**config.mk**
```make
export PLATFORM = ihp-sg13g2
export DESIGN_NAME = fetch_decode_queue
export DESIGN_NICKNAME = d
export VERILOG_FILES = /design/src/rtl/fetch_decode_queue.sv
export SDC_FILE = /design/constraint.sdc
export NUM_CORES = 1
export LEC_CHECK = 0
export BUFFER_PORTS_ARGS = -buffer_cell sg13g2_buf_2
export CAP_MARGIN = 15
export CELL_PAD_IN_SITES_DETAIL_PLACEMENT = 1
export CELL_PAD_IN_SITES_GLOBAL_PLACEMENT = 2
export CORE_ASPECT_RATIO = 1.4
export CORE_UTILIZATION = 43
export CTS_CLUSTER_DIAMETER = 200
export CTS_CLUSTER_SIZE = 6
export DETAILED_ROUTE_END_ITERATION = 6
export PLACE_DENSITY_LB_ADDON = 0.1
export SLEW_MARGIN = 20
export SYNTH_ARGS = -nofsm -noshare
export SYNTH_HDL_FRONTEND = slang
export SYNTH_SLANG_ARGS = --single-unit
```
**constraint.sdc**
```tcl
create_clock -name clock_i -period 1.25 [get_ports clock_i]
set_input_delay 0.25 -clock clock_i [delete_from_list [all_inputs] [get_ports clock_i]]
set_output_delay 0.25 -clock clock_i [all_outputs]
set_load 0.01 [all_outputs]
```
**src/rtl/fetch_decode_queue.sv**
```systemverilog
// Instruction buffer between fetch and the format decoders: a small FIFO plus a
// registered presentation stage, with empty-queue bypass, stall hold and flush.
module fetch_decode_queue #(
    parameter int instructionWidth = 32,
    parameter int addressWidth     = 64,
    parameter int queueDepth       = 4,
    parameter int queueIndexWidth  = 2,
    parameter int opcodeWidth      = 6
) (
    input  logic                        clock_i,
    input  logic                        reset_i,
    input  logic                        fetchEnable_i,
    input  logic [0:instructionWidth-1] instruction_i,
    input  logic [0:addressWidth-1]     instructionAddress_i,
    input  logic                        stall_i,
    input  logic                        flush_i,
    output logic                        queueFull_o,
    output logic [0:queueIndexWidth]    count_o,
    output logic                        overflow_o,
    output logic                        enable_o,
    output logic [0:instructionWidth-1] instruction_o,
    output logic [0:addressWidth-1]     instructionAddress_o,
    output logic [0:opcodeWidth-1]      opcode_o
);

    localparam logic [queueIndexWidth:0]   depth_c    = (queueIndexWidth+1)'(queueDepth);
    localparam logic [queueIndexWidth:0]   cnt_zero_c = (queueIndexWidth+1)'(0);
    localparam logic [queueIndexWidth:0]   cnt_one_c  = (queueIndexWidth+1)'(1);
    localparam logic [queueIndexWidth-1:0] ptr_zero_c = queueIndexWidth'(0);
    localparam logic [queueIndexWidth-1:0] ptr_one_c  = queueIndexWidth'(1);
    localparam logic [queueIndexWidth-1:0] ptr_last_c = queueIndexWidth'(queueDepth - 1);

    logic [0:instructionWidth-1] instr_mem_q [queueDepth];
    logic [0:instructionWidth-1] instr_mem_d [queueDepth];
    logic [0:addressWidth-1]     addr_mem_q  [queueDepth];
    logic [0:addressWidth-1]     addr_mem_d  [queueDepth];

    logic [queueIndexWidth-1:0]  head_q, head_d;
    logic [queueIndexWidth-1:0]  tail_q, tail_d;
    logic [queueIndexWidth:0]    count_q, count_d;
    logic                        enable_q, enable_d;
    logic                        overflow_q, overflow_d;
    logic [0:instructionWidth-1] instr_out_q, instr_out_d;
    logic [0:addressWidth-1]     addr_out_q, addr_out_d;
    logic [0:opcodeWidth-1]      opcode_q, opcode_d;

    logic full_s, empty_s, pop_s, bypass_s, push_s, drop_s;

    // Pointers wrap explicitly so a non-power-of-two depth still works.
    function automatic logic [queueIndexWidth-1:0] next_ptr(input logic [queueIndexWidth-1:0] ptr);
        logic [queueIndexWidth-1:0] nxt;
        if (ptr == ptr_last_c) begin
            nxt = ptr_zero_c;
        end else begin
            nxt = ptr + ptr_one_c;
        end
        return nxt;
    endfunction

    // Next-state logic for FIFO, presentation registers and sticky overflow.
    always_comb begin
        instr_mem_d = instr_mem_q;
        addr_mem_d  = addr_mem_q;
        head_d      = head_q;
        tail_d      = tail_q;
        count_d     = count_q;
        enable_d    = enable_q;
        overflow_d  = overflow_q;
        instr_out_d = instr_out_q;
        addr_out_d  = addr_out_q;
        opcode_d    = opcode_q;

        full_s   = (count_q == depth_c);
        empty_s  = (count_q == cnt_zero_c);
        pop_s    = !stall_i && !empty_s;
        // Bypass only from an empty queue, so it can never overtake buffered work.
        bypass_s = !stall_i && empty_s && fetchEnable_i;
        push_s   = fetchEnable_i && !full_s && !bypass_s;
        drop_s   = fetchEnable_i && full_s;

        if (flush_i) begin
            head_d   = ptr_zero_c;
            tail_d   = ptr_zero_c;
            count_d  = cnt_zero_c;
            enable_d = 1'b0;
        end else begin
            if (push_s) begin
                instr_mem_d[tail_q] = instruction_i;
                addr_mem_d[tail_q]  = instructionAddress_i;
                tail_d              = next_ptr(tail_q);
            end else begin
                tail_d = tail_q;
            end

            if (pop_s) begin
                instr_out_d = instr_mem_q[head_q];
                addr_out_d  = addr_mem_q[head_q];
                opcode_d    = instr_mem_q[head_q][0:opcodeWidth-1];
                enable_d    = 1'b1;
                head_d      = next_ptr(head_q);
            end else if (bypass_s) begin
                instr_out_d = instruction_i;
                addr_out_d  = instructionAddress_i;
                opcode_d    = instruction_i[0:opcodeWidth-1];
                enable_d    = 1'b1;
            end else if (!stall_i) begin
                enable_d = 1'b0;
            end else begin
                enable_d = enable_q;
            end

            case ({push_s, pop_s})
                2'b10:   count_d = count_q + cnt_one_c;
                2'b01:   count_d = count_q - cnt_one_c;
                default: count_d = count_q;
            endcase

            if (drop_s) begin
                overflow_d = 1'b1;
            end else begin
                overflow_d = overflow_q;
            end
        end
    end

    // State registers with synchronous active-low reset.
    always_ff @(posedge clock_i) begin
        if (!reset_i) begin
            for (int i = 0; i < queueDepth; i++) begin
                instr_mem_q[i] <= '0;
                addr_mem_q[i]  <= '0;
            end
            head_q      <= ptr_zero_c;
            tail_q      <= ptr_zero_c;
            count_q     <= cnt_zero_c;
            enable_q    <= 1'b0;
            overflow_q  <= 1'b0;
            instr_out_q <= '0;
            addr_out_q  <= '0;
            opcode_q    <= '0;
        end else begin
            instr_mem_q <= instr_mem_d;
            addr_mem_q  <= addr_mem_d;
            head_q      <= head_d;
            tail_q      <= tail_d;
            count_q     <= count_d;
            enable_q    <= enable_d;
            overflow_q  <= overflow_d;
            instr_out_q <= instr_out_d;
            addr_out_q  <= addr_out_d;
            opcode_q    <= opcode_d;
        end
    end

    assign queueFull_o          = (count_q == depth_c);
    assign count_o              = count_q;
    assign overflow_o           = overflow_q;
    assign enable_o             = enable_q;
    assign instruction_o        = instr_out_q;
    assign instructionAddress_o = addr_out_q;
    assign opcode_o             = opcode_q;

endmodule

```
# Word level (Yosys, flattened, before mapping)
# Index checks and enable logic that the tools add are counted.
dict set report classes {
  add_sub_neg 4
  mul 0
  div 0
  n_lt_le_gt_ge 3
  n_eq_ne 6
  shifts 0
  n_mux 24
  bitwise 4
  reduce_logical 18
}
# op count
set ops {}
lappend ops {{$mux 64} 5}
lappend ops {{$bwmux 256} 1}
lappend ops {{$mux 32} 5}
lappend ops {{$bmux 64 s2} 1}
lappend ops {{$bwmux 128} 1}
lappend ops {{$demux 64 s2} 1}
lappend ops {{$bmux 32 s2} 1}
lappend ops {{$demux 32 s2} 1}
lappend ops {{$mux 6} 2}
lappend ops {{$logic_and 1x1->1} 7}
lappend ops {{$eq 2x2->1 const B} 3}
lappend ops {{$ge 3x3->1 const B} 2}
lappend ops {{$not 2->3} 2}
lappend ops {{$pmux 3 s2} 1}
lappend ops {{$reduce_and 2->1} 3}
lappend ops {{$add 2x1->2 const B} 2}
lappend ops {{$logic_not 1->1} 4}
lappend ops {{$mux 2} 2}
lappend ops {{$reduce_bool 2->1} 2}
lappend ops {{$add 3x1->3 const B} 1}
lappend ops {{$eq 3x3->1 const B} 1}
lappend ops {{$logic_not 3->1} 1}
lappend ops {{$lt 3x1->1 const B} 1}
lappend ops {{$mux 1} 3}
lappend ops {{5 further kinds} 6}
dict set report totals {
  reg_bits 495
  latch_bits 0
  ram_bits 0
  rom_bits 0
  in_bits 101
  output_inout_bits 108
  wordCells 75
  memories 0
}

# Logic depth before layout (Yosys ltp)
# Gate-level depths: netlist (run 1).
dict set report depth {
  ltp_word 7
  mapped_depth 8
  depth_no_buf 4
}

# Worst setup path after synthesis (run 1)
# OpenSTA, ideal clock, no wires.
dict set report synth_path {
  path_kind {register -> register}
  start {reg count_q[2] (netlist: count_o[0])}
  end {reg addr_mem_q[157] (netlist name)}
  arrival_ns 0.997
  required_time_ns 1.118
  setup_slack_ns 0.120
  stages_incl_launch_ff 9
  path_buffers 4
  period_less_slack_ns 1.130
  cell_sequence {dfrbpq_1 -> buf_8 -> nand2b_2 -> a21o_2 -> buf_16 -> buf_16 -> buf_16 -> o21ai_1 -> a21oi_2}
}
dict set report synth_between {
  elab_chain_cells 6
  word_cells_on_any_way 9
  classes_between {1 x eq/ne; 8 x reduce/logical}
}
# item line_no
set synth_lines {}
lappend synth_lines {{start, declared} 40} ;# logic [queueIndexWidth:0] count_q, count_d;
lappend synth_lines {{start signal, assigned} 135} ;# count_q <= cnt_zero_c;
lappend synth_lines {{start signal, assigned} 146} ;# count_q <= count_d;
lappend synth_lines {{$logic_not 3->1} 74} ;# empty_s = (count_q == cnt_zero_c);
lappend synth_lines {{$logic_and 1x1->1 (2 in series)} 77} ;# bypass_s = !stall_i && empty_s && fetchEnable_i;
lappend synth_lines {{$logic_not 1->1} 78} ;# push_s = fetchEnable_i && !full_s && !bypass_s;
lappend synth_lines {{$logic_and 1x1->1 *} 78}
lappend synth_lines {{$reduce_and 2->1 (no line) *} --}
lappend synth_lines {{end signal, assigned} 143} ;# addr_mem_q <= addr_mem_d;
lappend synth_lines {{end, declared} 35} ;# logic [0:addressWidth-1] addr_mem_q [queueDepth];
# Every way passes the cells marked *; elsewhere a longest branch is shown, timed or not.
# A chain may end at the register's enable or synchronous reset.

# Worst setup path after layout (run 1)
dict set report layout_path {
  start {reg count_q[2] (netlist: count_o[0])}
  end {reg addr_out_q, in the netlist instructionAddress_o[49]}
}
dict set report layout_between {
  elab_chain_cells 5
  word_cells_on_any_way 8
  classes_between {1 x mux; 7 x reduce/logical}
}
# item line_no
set layout_lines {}
lappend layout_lines {{$logic_not 3->1 *} 74}
lappend layout_lines {{$logic_not 1->1 or $logic_and 1x1->1 (tied branches)} {75, 77}}
lappend layout_lines {{$logic_and 1x1->1 (on tied branches)} {75, 77}}
lappend layout_lines {{$reduce_bool 2->1 (no line)} --}
lappend layout_lines {{$reduce_and 2->1 (no line)} --}
lappend layout_lines {{end signal, assigned} 150} ;# addr_out_q <= addr_out_d;
lappend layout_lines {{end, declared} 44} ;# logic [0:addressWidth-1] addr_out_q, addr_out_d;
# Marked as above.

==> results of run 1 <==
worst min path at each step:
stage          slack, ps  cells past startpoint                         start                            to
2_1_floorplan        280                      2  instr_mem_q[53]$_SDFFE_PN0P_  instr_mem_q[53]$_SDFFE_PN0P_
3_3_place_gp         280                      2       overflow_o$_SDFFE_PN0P_       overflow_o$_SDFFE_PN0P_
3_5_place_dp         280                      2       overflow_o$_SDFFE_PN0P_       overflow_o$_SDFFE_PN0P_
4_1_cts               60                      3             instruction_i[31]  instr_mem_q[32]$_SDFFE_PN0P_
5_1_grt               70                      3      instructionAddress_i[53]   addr_mem_q[74]$_SDFFE_PN0P_
6_report             130                      3             instruction_i[31]  instr_mem_q[32]$_SDFFE_PN0P_
layer usage:
layer | GRT usage | part of all wire | vias up
Metal1 | - | - | 11300
Metal2 | 0.294 | 0.56 | 10800
Metal3 | 0.171 | 0.42 | 365
Metal4 | 0.000968 | 0.020 | 0
Metal5 | 0 | 0 | -
through the flow:
stage / util / cells
floorplan: - / 3079
global placement: 0.490 / 3431
detailed placement: 0.490 / 3438
CTS: 0.538 / 3561
global route: 0.549 / 3573
finish: 0.549 / 3573
cell usage in the layout (no fill, tap or decap), types with 3 or more instances in the layout:
cell      netlist  layout
inv_1           3       3
nand3_1       385     385
nor2_1          8       8
buf_8          79     153
nand2_1        98      97
dfrbpq_2        0       4
buf_16         48     144
a21oi_2        67     116
o21ai_1       482     482
nor3_1          4       4
nor2b_1         3       3
or2_1           3       3
buf_4          60     112
nand2b_1        4       4
buf_2         104     308
a21oi_1       518     469
xnor2_1         4       4
mux4_1         96      96
tiehi           1     489
buf_1         116     184
dfrbpq_1      489     485
power by group:
group | internal (uW) | total (uW) | switching [uW]
clock | 13100 | 18800 | 5700
combinational | 1320 | 3010 | 1690
sequential | 21600 | 21700 | 121
critical path: stages, from the launching register on:
cell and delay [ps]:
dfrbpq_2 200, buf_1 90, nor4_2 50, buf_2 80, nor3_2 160, buf_16 150
buf_16 90, buf_16 80, o21ai_1 80, a21oi_1 110
registers in the layout (all words and copies together), names as in the netlist:
name	flops
count_o	3
head_q	2
tail_q	2
instr_mem_q	128
instructionAddress_o	64
enable_o	1
instruction_o	32
overflow_o	1
addr_mem_q	256
synth_stat cells, types with 8 or more instances:
library cell | count | share of area
a21oi_2 | 67 | 0.020
buf_1 | 116 | 0.017
dfrbpq_1 | 489 | 0.49
nand2_1 | 98 | 0.014
nand3_1 | 385 | 0.071
buf_16 | 48 | 0.044
nor2_1 | 8 | 0.0012
buf_4 | 60 | 0.018
o21ai_1 | 482 | 0.089
a21oi_1 | 518 | 0.096
buf_2 | 104 | 0.019
mux4_1 | 96 | 0.075
buf_8 | 79 | 0.038
logic make-up after synthesis:
logic type | count (synthesis)
AO/OA/AOI/OAI | 1069
multiplexers | 96
AND/OR/NAND/NOR | 521
other | 1
XOR/XNOR | 4
flip-flops | 489
buffers and inverters | 411
area by class of cell:
type                       instances  area, um2  area share
inverter                           4       23.6    0.000380
timing repair buffer             787      10700       0.173
tie                              489       3550      0.0572
multi-input combinational       1690      18700       0.301
clock buffer                     114       5150      0.0829
sequential                       489      24000       0.386
what timing repair did:
action | 4_1_cts | 5_1_grt
cloned | 0 | 0
setup endpoints to repair | 104 | 260
pin swaps | 7 | 91
gates resized for setup | 25 | 159
setup buffers | 9 | 12
hold buffers | 0 | 0
==> metrics, run 1 <==
Max Cap Viol=0; Final Hold Vio Count=0; max-fanout violation count=1; fin. max-slew vios=0; DR vias=22.5k; clock sinks=489; kind of critical path=flop to flop; RR Startpoint=count_o[0]$_SDFFE_PP0P_; Worst-Skew Late Latency=330 ps; crit-path max FO=8; DP Area=0.0555 mm2; Seq cells post-synth=489; Fill cells=7146; XOR/XNOR share of the synthesized area=0.00118; Max IR drop VDD=24.6 mV; Setup violations, final=0; diode count=0; crit path from=count_o[0]$_SDFFE_PP0P_; largest family of logic cells by synthesized area=compound AO/OA/AOI/OAI gates; Clock Skew=4.71 ps; Compound-Gate Fraction of Synth Area=0.205; HP Class=input pin to flop; power per standard cell area=702 mW/mm2; initial antenna violation count=1; Netlist cell types=32; Min Clock Period, post-route=1240 ps; Clock Tree Buf Depth=3; total global routing track utilization=0.114; Critical Path Source Type=flop; CP Capture Point=instructionAddress_o[49]$_SDFFE_PN0P_; routed len/inst=34.6 um; die width=321 um; Tap Count=0; R2R depth=9; Port Buffer Count=208; failing checks=fanout limit; Yosys warning count=1; GRT Residual Overflow=0; drc violations=0; RSZ-0062 raised after global routing=yes; Initial Util=0.434; DRT Metal2 WL=69700 um; vias in the first global route=23.7k; Slew HR=0.904; Sum Neg Setup Slack=0 ps; first-pass GRT wire length=185000 um; CP Capture Type=flop; H-tree depth=4; TritonCTS Buffers=99; CTS tree=built; GP Congestion=0.501; final worst-path cycle share=0.990; final wirelength=124000 um; synthesized cell area=0.0491 mm2; post-synthesis simple-gate area fraction=0.0937; hpwl dp=93200 um; post-DR vias/cell=6.30; I/O pins=209; starting DRC count in detailed routing=1069; register area share after synthesis=0.488; WL Metal3=51700 um; Root Buffer=buf_16; final instance area=0.0621 mm2; Hold Worst Slack=129 ps; arrival time worst endpoint=1430 ps; predominant post-synthesis flop cell=dfrbpq_1; Die Ht=435 um; Leakage=3.36 uW; FMAX=808 MHz; syn_area_per_cell=18.9 um2; first-pass detailed-route iteration total=5; worst setup margin=12.0 ps; die area=0.139 mm2; Total Power=43600 uW; area growth from synthesis to layout=26.5%; FP Rows=105; mux contribution to synthesized area=0.0745; post-synthesis cell count=2591; DP Worst Slack=-270 ps; share of cells above drive strength 1=0.238; core area=0.113 mm2; Worst EP required=1450 ps; reg-to-reg endpoint=instructionAddress_o[49]$_SDFFE_PN0P_; worst-margin pin slew=242 ps; Worst-path clk slew=20 ps; largest net degree at the start of global routing=17; Antenna Nets Post-Route=0; run status=finished with violations; nets@finish=3661; Metal4 routed WL=2420 um; Worst R2R Setup Slack=10 ps
Power figures use the tool's default switching activity.
==> inputs of run 2 (changes only) <==
--- a/config.mk
+++ b/config.mk
@@ -10,7 +10,7 @@
 export CELL_PAD_IN_SITES_DETAIL_PLACEMENT = 1
 export CELL_PAD_IN_SITES_GLOBAL_PLACEMENT = 2
 export CORE_ASPECT_RATIO = 1.4
-export CORE_UTILIZATION = 43
+export CORE_UTILIZATION = 45
 export CTS_CLUSTER_DIAMETER = 200
 export CTS_CLUSTER_SIZE = 6
 export DETAILED_ROUTE_END_ITERATION = 6
==> constraint.sdc (replaced) <==
create_clock -name clock_i -period 1.6 [get_ports clock_i]
set_input_delay 0.32 -clock clock_i [delete_from_list [all_inputs] [get_ports clock_i]]
set_output_delay 0.32 -clock clock_i [all_outputs]
set_load 0.01 [all_outputs]
==> metrics, run 2 (synthesis gave the netlist of run 1 again) <==
run status=finished with violations (unchanged); failing checks=fanout limit (unchanged); Initial Util=0.457 (was 0.434); GRT Residual Overflow=0 (unchanged); largest net degree at the start of global routing=17 (unchanged); CTS tree=built (unchanged); TritonCTS Buffers=99 (unchanged); hpwl dp=92000 um (was 93200 um); Cell Count, Final, Fillers Out=3531 (was 3573); crit-path max FO=6 (was 8); Core Util, Final=0.540 (was 0.549); final wirelength=120000 um (was 124000 um); nets@finish=3619 (was 3661); final instance area=0.0580 mm2 (was 0.0621 mm2); first-pass GRT wire length=180000 um (was 185000 um); most frequent cells in the layout=518 x a21oi_1, 489 x dfrbpq_1, 489 x tiehi (was 489 x tiehi, 485 x dfrbpq_1, 482 x o21ai_1); register name with the most flops=addr_mem_q (unchanged); setup bufs post-CTS=0 (was 9); Slew HR=0.867 (was 0.904); total global routing track utilization=0.115 (was 0.114); DR vias=22.1k (was 22.5k); die width=314 um (was 321 um); Worst-Skew Late Latency=340 ps (was 330 ps); placed cell count=3417 (was 3438); Clock Skew=10.3 ps (was 4.71 ps); Fill cells=6982 (was 7146); share of cells above drive strength 1=0.160 (was 0.238); starting DRC count in detailed routing=1210 (was 1069); arrival time worst endpoint=1600 ps (was 1430 ps); Gate power share=0.056 (was 0.069); post-DR vias/cell=6.25 (was 6.30); Max IR drop VDD=8.83 mV (was 24.6 mV); crit path from=tail_q[0]$_SDFFE_PP0P_ (was count_o[0]$_SDFFE_PP0P_); HP Class=input pin to flop (unchanged); Die Ht=426 um (was 435 um); routed len/inst=33.9 um (was 34.6 um); CP Capture Type=flop (unchanged); drc violations=0 (unchanged); Resized cells post-CTS=0 (was 25); Setup violations, final=0 (unchanged); fin. max-slew vios=0 (unchanged); vias in the first global route=23.4k (was 23.7k); clock sinks=489 (unchanged); Sum Neg Setup Slack=0 ps (unchanged); CP bufs+invs=2 (was 5); Pint=27800 uW (was 36100 uW); diode count=0 (unchanged); I/O pins=209 (unchanged); Min Clock Period, post-route=1410 ps (was 1240 ps); die area=0.134 mm2 (was 0.139 mm2); Antenna Nets Post-Route=0 (unchanged); Psw=5760 uW (was 7510 uW); critical path's slowest cell=dfrbpq_1 (was dfrbpq_2); CP peak stage delay=250 ps (was 200 ps); Root Buffer=buf_16 (unchanged); initial antenna violation count=0 (was 1); Leakage=3.12 uW (was 3.36 uW); Min-Delay Startpoint=instructionAddress_i[1] (was instruction_i[31]); first-pass detailed-route iteration total=5 (unchanged); worst-margin pin slew=335 ps (was 242 ps); power per standard cell area=579 mW/mm2 (was 702 mW/mm2); GP Congestion=0.501 (about the same); sequential power share=0.506 (was 0.499); Worst-path clk slew=20 ps (about the same); clock power share=0.438 (was 0.432); CP delay by family, top=simple AND/OR/NAND/NOR gates (was buffers and inverters); final worst-path cycle share=0.881 (was 0.990); FMAX=710 MHz (was 808 MHz); # hold bufs at CTS=0 (unchanged); worst path cell trace=nor2b_2 -> nor2b_2 -> buf_1 -> buf_1 -> nand3_1 -> a21oi_1 (was buf_1 -> nor4_2 -> buf_2 -> nor3_2 -> buf_16 -> buf_16 -> buf_16 -> o21ai_1 -> a21oi_1); max reg flops=256 (unchanged); RSZ-0062 raised after global routing=no (was yes); area growth from synthesis to layout=18.1% (was 26.5%); DP Worst Slack=72.0 ps (was -270 ps); max-fanout violation count=1 (unchanged); kind of critical path=flop to flop (unchanged); worst setup margin=191 ps (was 12.0 ps); RR Startpoint=tail_q[0]$_SDFFE_PP0P_ (was count_o[0]$_SDFFE_PP0P_); DP Area=0.0528 mm2 (was 0.0555 mm2); Tap Count=0 (unchanged); Port Buffer Count=208 (unchanged); switch share=0.172 (about the same); Final Hold Vio Count=0 (unchanged); Clock Tree Buf Depth=3 (unchanged); Max Cap Viol=0 (unchanged); core area=0.107 mm2 (was 0.113 mm2); H-tree depth=4 (unchanged); Critical Path Source Type=flop (unchanged); Worst EP required=1790 ps (was 1450 ps); commonest non-fill, non-tap cell in the layout=a21oi_1 (was tiehi); FP Rows=102 (was 105)
-- run 2: changes by cell type in the layout (fill, tap and decap cells not counted), sizes merged --
cell / before / now
buf: 901 / 859
-- run 2: per-stage QoR --
step	hold slack (ps)	power, uW
3_3_place_gp	283	18900
5_1_grt	130	34400
6_report	197	33600
3_5_place_dp	283	19000
2_1_floorplan	282	18600
4_1_cts	126	33600
-- run 2: area by class of cell --
class	count	area (um2)	share of cell area
Multi-Input combinational cell	1690	18400	0.317
Timing Repair Buffer	745	6910	0.119
Tie cell	489	3550	0.0612
Inverter	4	23.6	0.000407
Sequential cell	489	24000	0.413
Clock buffer	114	5150	0.0888
-- run 2: routing by layer --
| layer | wire length (um) | track usage |
|---|---|---|
| Metal2 | 67500 | 0.299 |
| Metal5 | 24 | 0 |
| Metal4 | 2030 | 0.000157 |
| Metal3 | 50100 | 0.173 |
-- run 2: tightest hold or removal path, cell delays in order --
cell and delay (ps):
buf_2 80, nand3_1 40, a21oi_1 50
-- run 2: path summary, 6_finish.rpt --
| path | to | slack [ps] | cells past startpoint |
|---|---|---|---|
| hold reg to reg | overflow_o$_SDFFE_PN0P_ | 290 | 2 |
| setup reg to reg | instr_mem_q[86]$_SDFFE_PN0P_ | 190 | 6 |
| hold / removal | addr_mem_q[254]$_SDFFE_PN0P_ | 200 | 3 |
| setup / recovery | instr_mem_q[86]$_SDFFE_PN0P_ | 190 | 6 |
-- run 2: power groups by stage --
stage	Combinational [uW]	Clock, uW	Sequential [uW]
6_report	1880	14700	17000
2_1_floorplan	1520	0	17100
3_3_place_gp	1830	0	17100
3_5_place_dp	1850	0	17100
5_1_grt	2070	15300	17000
4_1_cts	1870	14800	17000
==> inputs of run 3 (changes only) <==
--- a/config.mk
+++ b/config.mk
@@ -14,7 +14,8 @@
 export CTS_CLUSTER_DIAMETER = 200
 export CTS_CLUSTER_SIZE = 6
 export DETAILED_ROUTE_END_ITERATION = 6
-export PLACE_DENSITY_LB_ADDON = 0.1
+export PLACE_DENSITY = 0.88
+export RECOVER_POWER = 25
 export SLEW_MARGIN = 20
 export SYNTH_ARGS = -nofsm -noshare
 export SYNTH_HDL_FRONTEND = slang
==> metrics, run 3 (synthesis gave the netlist of run 1 again) <==
area growth from synthesis to layout=17.1% (was 18.1%); Root Buffer=buf_16 (unchanged); total global routing track utilization=0.115 (about the same); Hold EP=addr_mem_q[113]$_SDFFE_PN0P_ (was addr_mem_q[254]$_SDFFE_PN0P_); diode count=0 (unchanged); failing checks=fanout limit (unchanged); initial antenna violation count=0 (unchanged); Worst-Skew Late Latency=330 ps (was 340 ps); largest net degree at the start of global routing=17 (unchanged); share of cells above drive strength 1=0.122 (was 0.160); Die Ht=426 um (unchanged); Hold Worst Slack=199 ps (was 197 ps); arrival time worst endpoint=1640 ps (was 1600 ps); GP Congestion=0.508 (was 0.501); run status=finished with violations (unchanged); RR Startpoint=count_o[0]$_SDFFE_PP0P_ (was tail_q[0]$_SDFFE_PP0P_); reg-to-reg endpoint=addr_mem_q[255]$_SDFFE_PN0P_ (was instr_mem_q[86]$_SDFFE_PN0P_); RSZ-0062 raised after global routing=no (unchanged); post-DR vias/cell=6.37 (was 6.25); DP Area=0.0526 mm2 (was 0.0528 mm2); Gate power share=0.055 (was 0.056); Sum Neg Setup Slack=0 ps (unchanged); Clock Tree Buf Depth=3 (unchanged); Worst R2R Setup Slack=170 ps (was 190 ps); Psw=5760 uW (about the same); Core Util, Final=0.536 (was 0.540); final instance area=0.0575 mm2 (was 0.0580 mm2); fin. max-slew vios=0 (unchanged); R2R depth=7 (was 6); CTS tree=built (unchanged); Max IR drop VDD=11.5 mV (was 8.83 mV); nets@finish=3611 (was 3619); final wirelength=120000 um (about the same); hold path depth=3 (unchanged); first-pass detailed-route iteration total=5 (unchanged); setup bufs post-CTS=0 (unchanged); max-fanout violation count=1 (unchanged); hpwl dp=90900 um (was 92000 um); clock sinks=489 (unchanged); routed len/inst=33.9 um (about the same); CP Capture Type=flop (unchanged); drc violations=0 (unchanged); commonest non-fill, non-tap cell in the layout=a21oi_1 (unchanged); Critical Path Source Type=flop (unchanged); Antenna Nets Post-Route=0 (unchanged); power per standard cell area=583 mW/mm2 (was 579 mW/mm2); Clock Skew=8.91 ps (was 10.3 ps); kind of critical path=flop to flop (unchanged); Min-Delay Startpoint=instructionAddress_i[14] (was instructionAddress_i[1]); Resized cells post-CTS=0 (unchanged); Setup violations, final=0 (unchanged); # hold bufs at CTS=0 (unchanged); die width=314 um (unchanged); starting DRC count in detailed routing=1439 (was 1210); Leakage=3.12 uW (about the same); Initial Util=0.457 (unchanged); GRT Residual Overflow=0 (unchanged); most frequent cells in the layout=520 x a21oi_1, 494 x buf_1, 489 x dfrbpq_1, 489 x tiehi, 482 x o21ai_1 (was 518 x a21oi_1, 489 x dfrbpq_1, 489 x tiehi); Max Cap Viol=0 (unchanged); die area=0.134 mm2 (unchanged); Total Power=33500 uW (was 33600 uW); final worst-path cycle share=0.896 (was 0.881); clock power share=0.439 (was 0.438); Min Clock Period, post-route=1430 ps (was 1410 ps); DR vias=22.4k (was 22.1k); first-pass GRT wire length=182000 um (was 180000 um); Worst-path clk slew=20 ps (about the same); FMAX=698 MHz (was 710 MHz); register name with the most flops=addr_mem_q (unchanged); I/O pins=209 (unchanged); switch share=0.172 (about the same); H-tree depth=4 (unchanged); Worst EP required=1800 ps (was 1790 ps); vias in the first global route=23.6k (was 23.4k); Tap Count=0 (unchanged); Fill cells=7025 (was 6982); max reg flops=256 (unchanged); crit-path max FO=8 (was 6); sequential power share=0.507 (was 0.506); TritonCTS Buffers=99 (unchanged); Slew HR=0.842 (was 0.867); worst-margin pin slew=397 ps (was 335 ps); core area=0.107 mm2 (unchanged); FP Rows=102 (unchanged); Final Hold Vio Count=0 (unchanged); HP Class=input pin to flop (unchanged); Port Buffer Count=208 (unchanged); Pint=27800 uW (about the same)
-- run 3: cell type report --
type / instances / area [um2] / area share
inverters: 4 / 23.6 / 0.000410
multi-input cells: 1690 / 18400 / 0.319
tie cells: 489 / 3550 / 0.0617
flip-flops and latches: 489 / 24000 / 0.417
repair buffers: 737 / 6450 / 0.112
clock buffers: 114 / 5150 / 0.0896
-- run 3: worst max path at each step --
stage | start | to | slack, ps | cells after the start
floorplan | stall_i | addr_mem_q[157]$_SDFFE_PN0P_ | 400 | 8
global placement | stall_i | instructionAddress_o[48]$_SDFFE_PN0P_ | 110 | 7
detailed placement | fetchEnable_i | instructionAddress_o[35]$_SDFFE_PN0P_ | 80 | 7
CTS | count_o[2]$_SDFFE_PP0P_ | instr_mem_q[6]$_SDFFE_PN0P_ | 190 | 7
global route | count_o[0]$_SDFFE_PP0P_ | addr_mem_q[135]$_SDFFE_PN0P_ | 40 | 7
finish | count_o[0]$_SDFFE_PP0P_ | addr_mem_q[255]$_SDFFE_PN0P_ | 170 | 7
-- run 3: worst max-delay path: stages, from the launching register on --
cell and delay, ps:
dfrbpq_1 200, nand2b_2 130, a21oi_1 190, buf_8 150, buf_1 190, buf_1 210
nand3_1 140, a21oi_1 90
-- run 3: per-stage QoR --
step | setup slack (ps) | std cells
CTS | 185 | 3523
floorplan | 405 | 3079
detailed placement | 84.7 | 3409
global route | 43.5 | 3523
finish | 167 | 3523
global placement | 105 | 3409
-- run 3: power groups by stage --
stage / Clock [uW] / Combinational (uW) / Sequential [uW]
floorplan: 0 / 1520 / 17100
global placement: 0 / 1790 / 17100
detailed placement: 0 / 1830 / 17100
CTS: 14800 / 1850 / 17000
global route: 15300 / 2010 / 17000
finish: 14700 / 1830 / 17000
-- run 3: per-layer routing --
metal	vias to the layer above	track usage	wire length [um]
Metal5	-	0	40
Metal4	8	0.00257	3510
Metal3	542	0.168	49000
Metal2	10700	0.304	67000
Metal1	11200	-	-
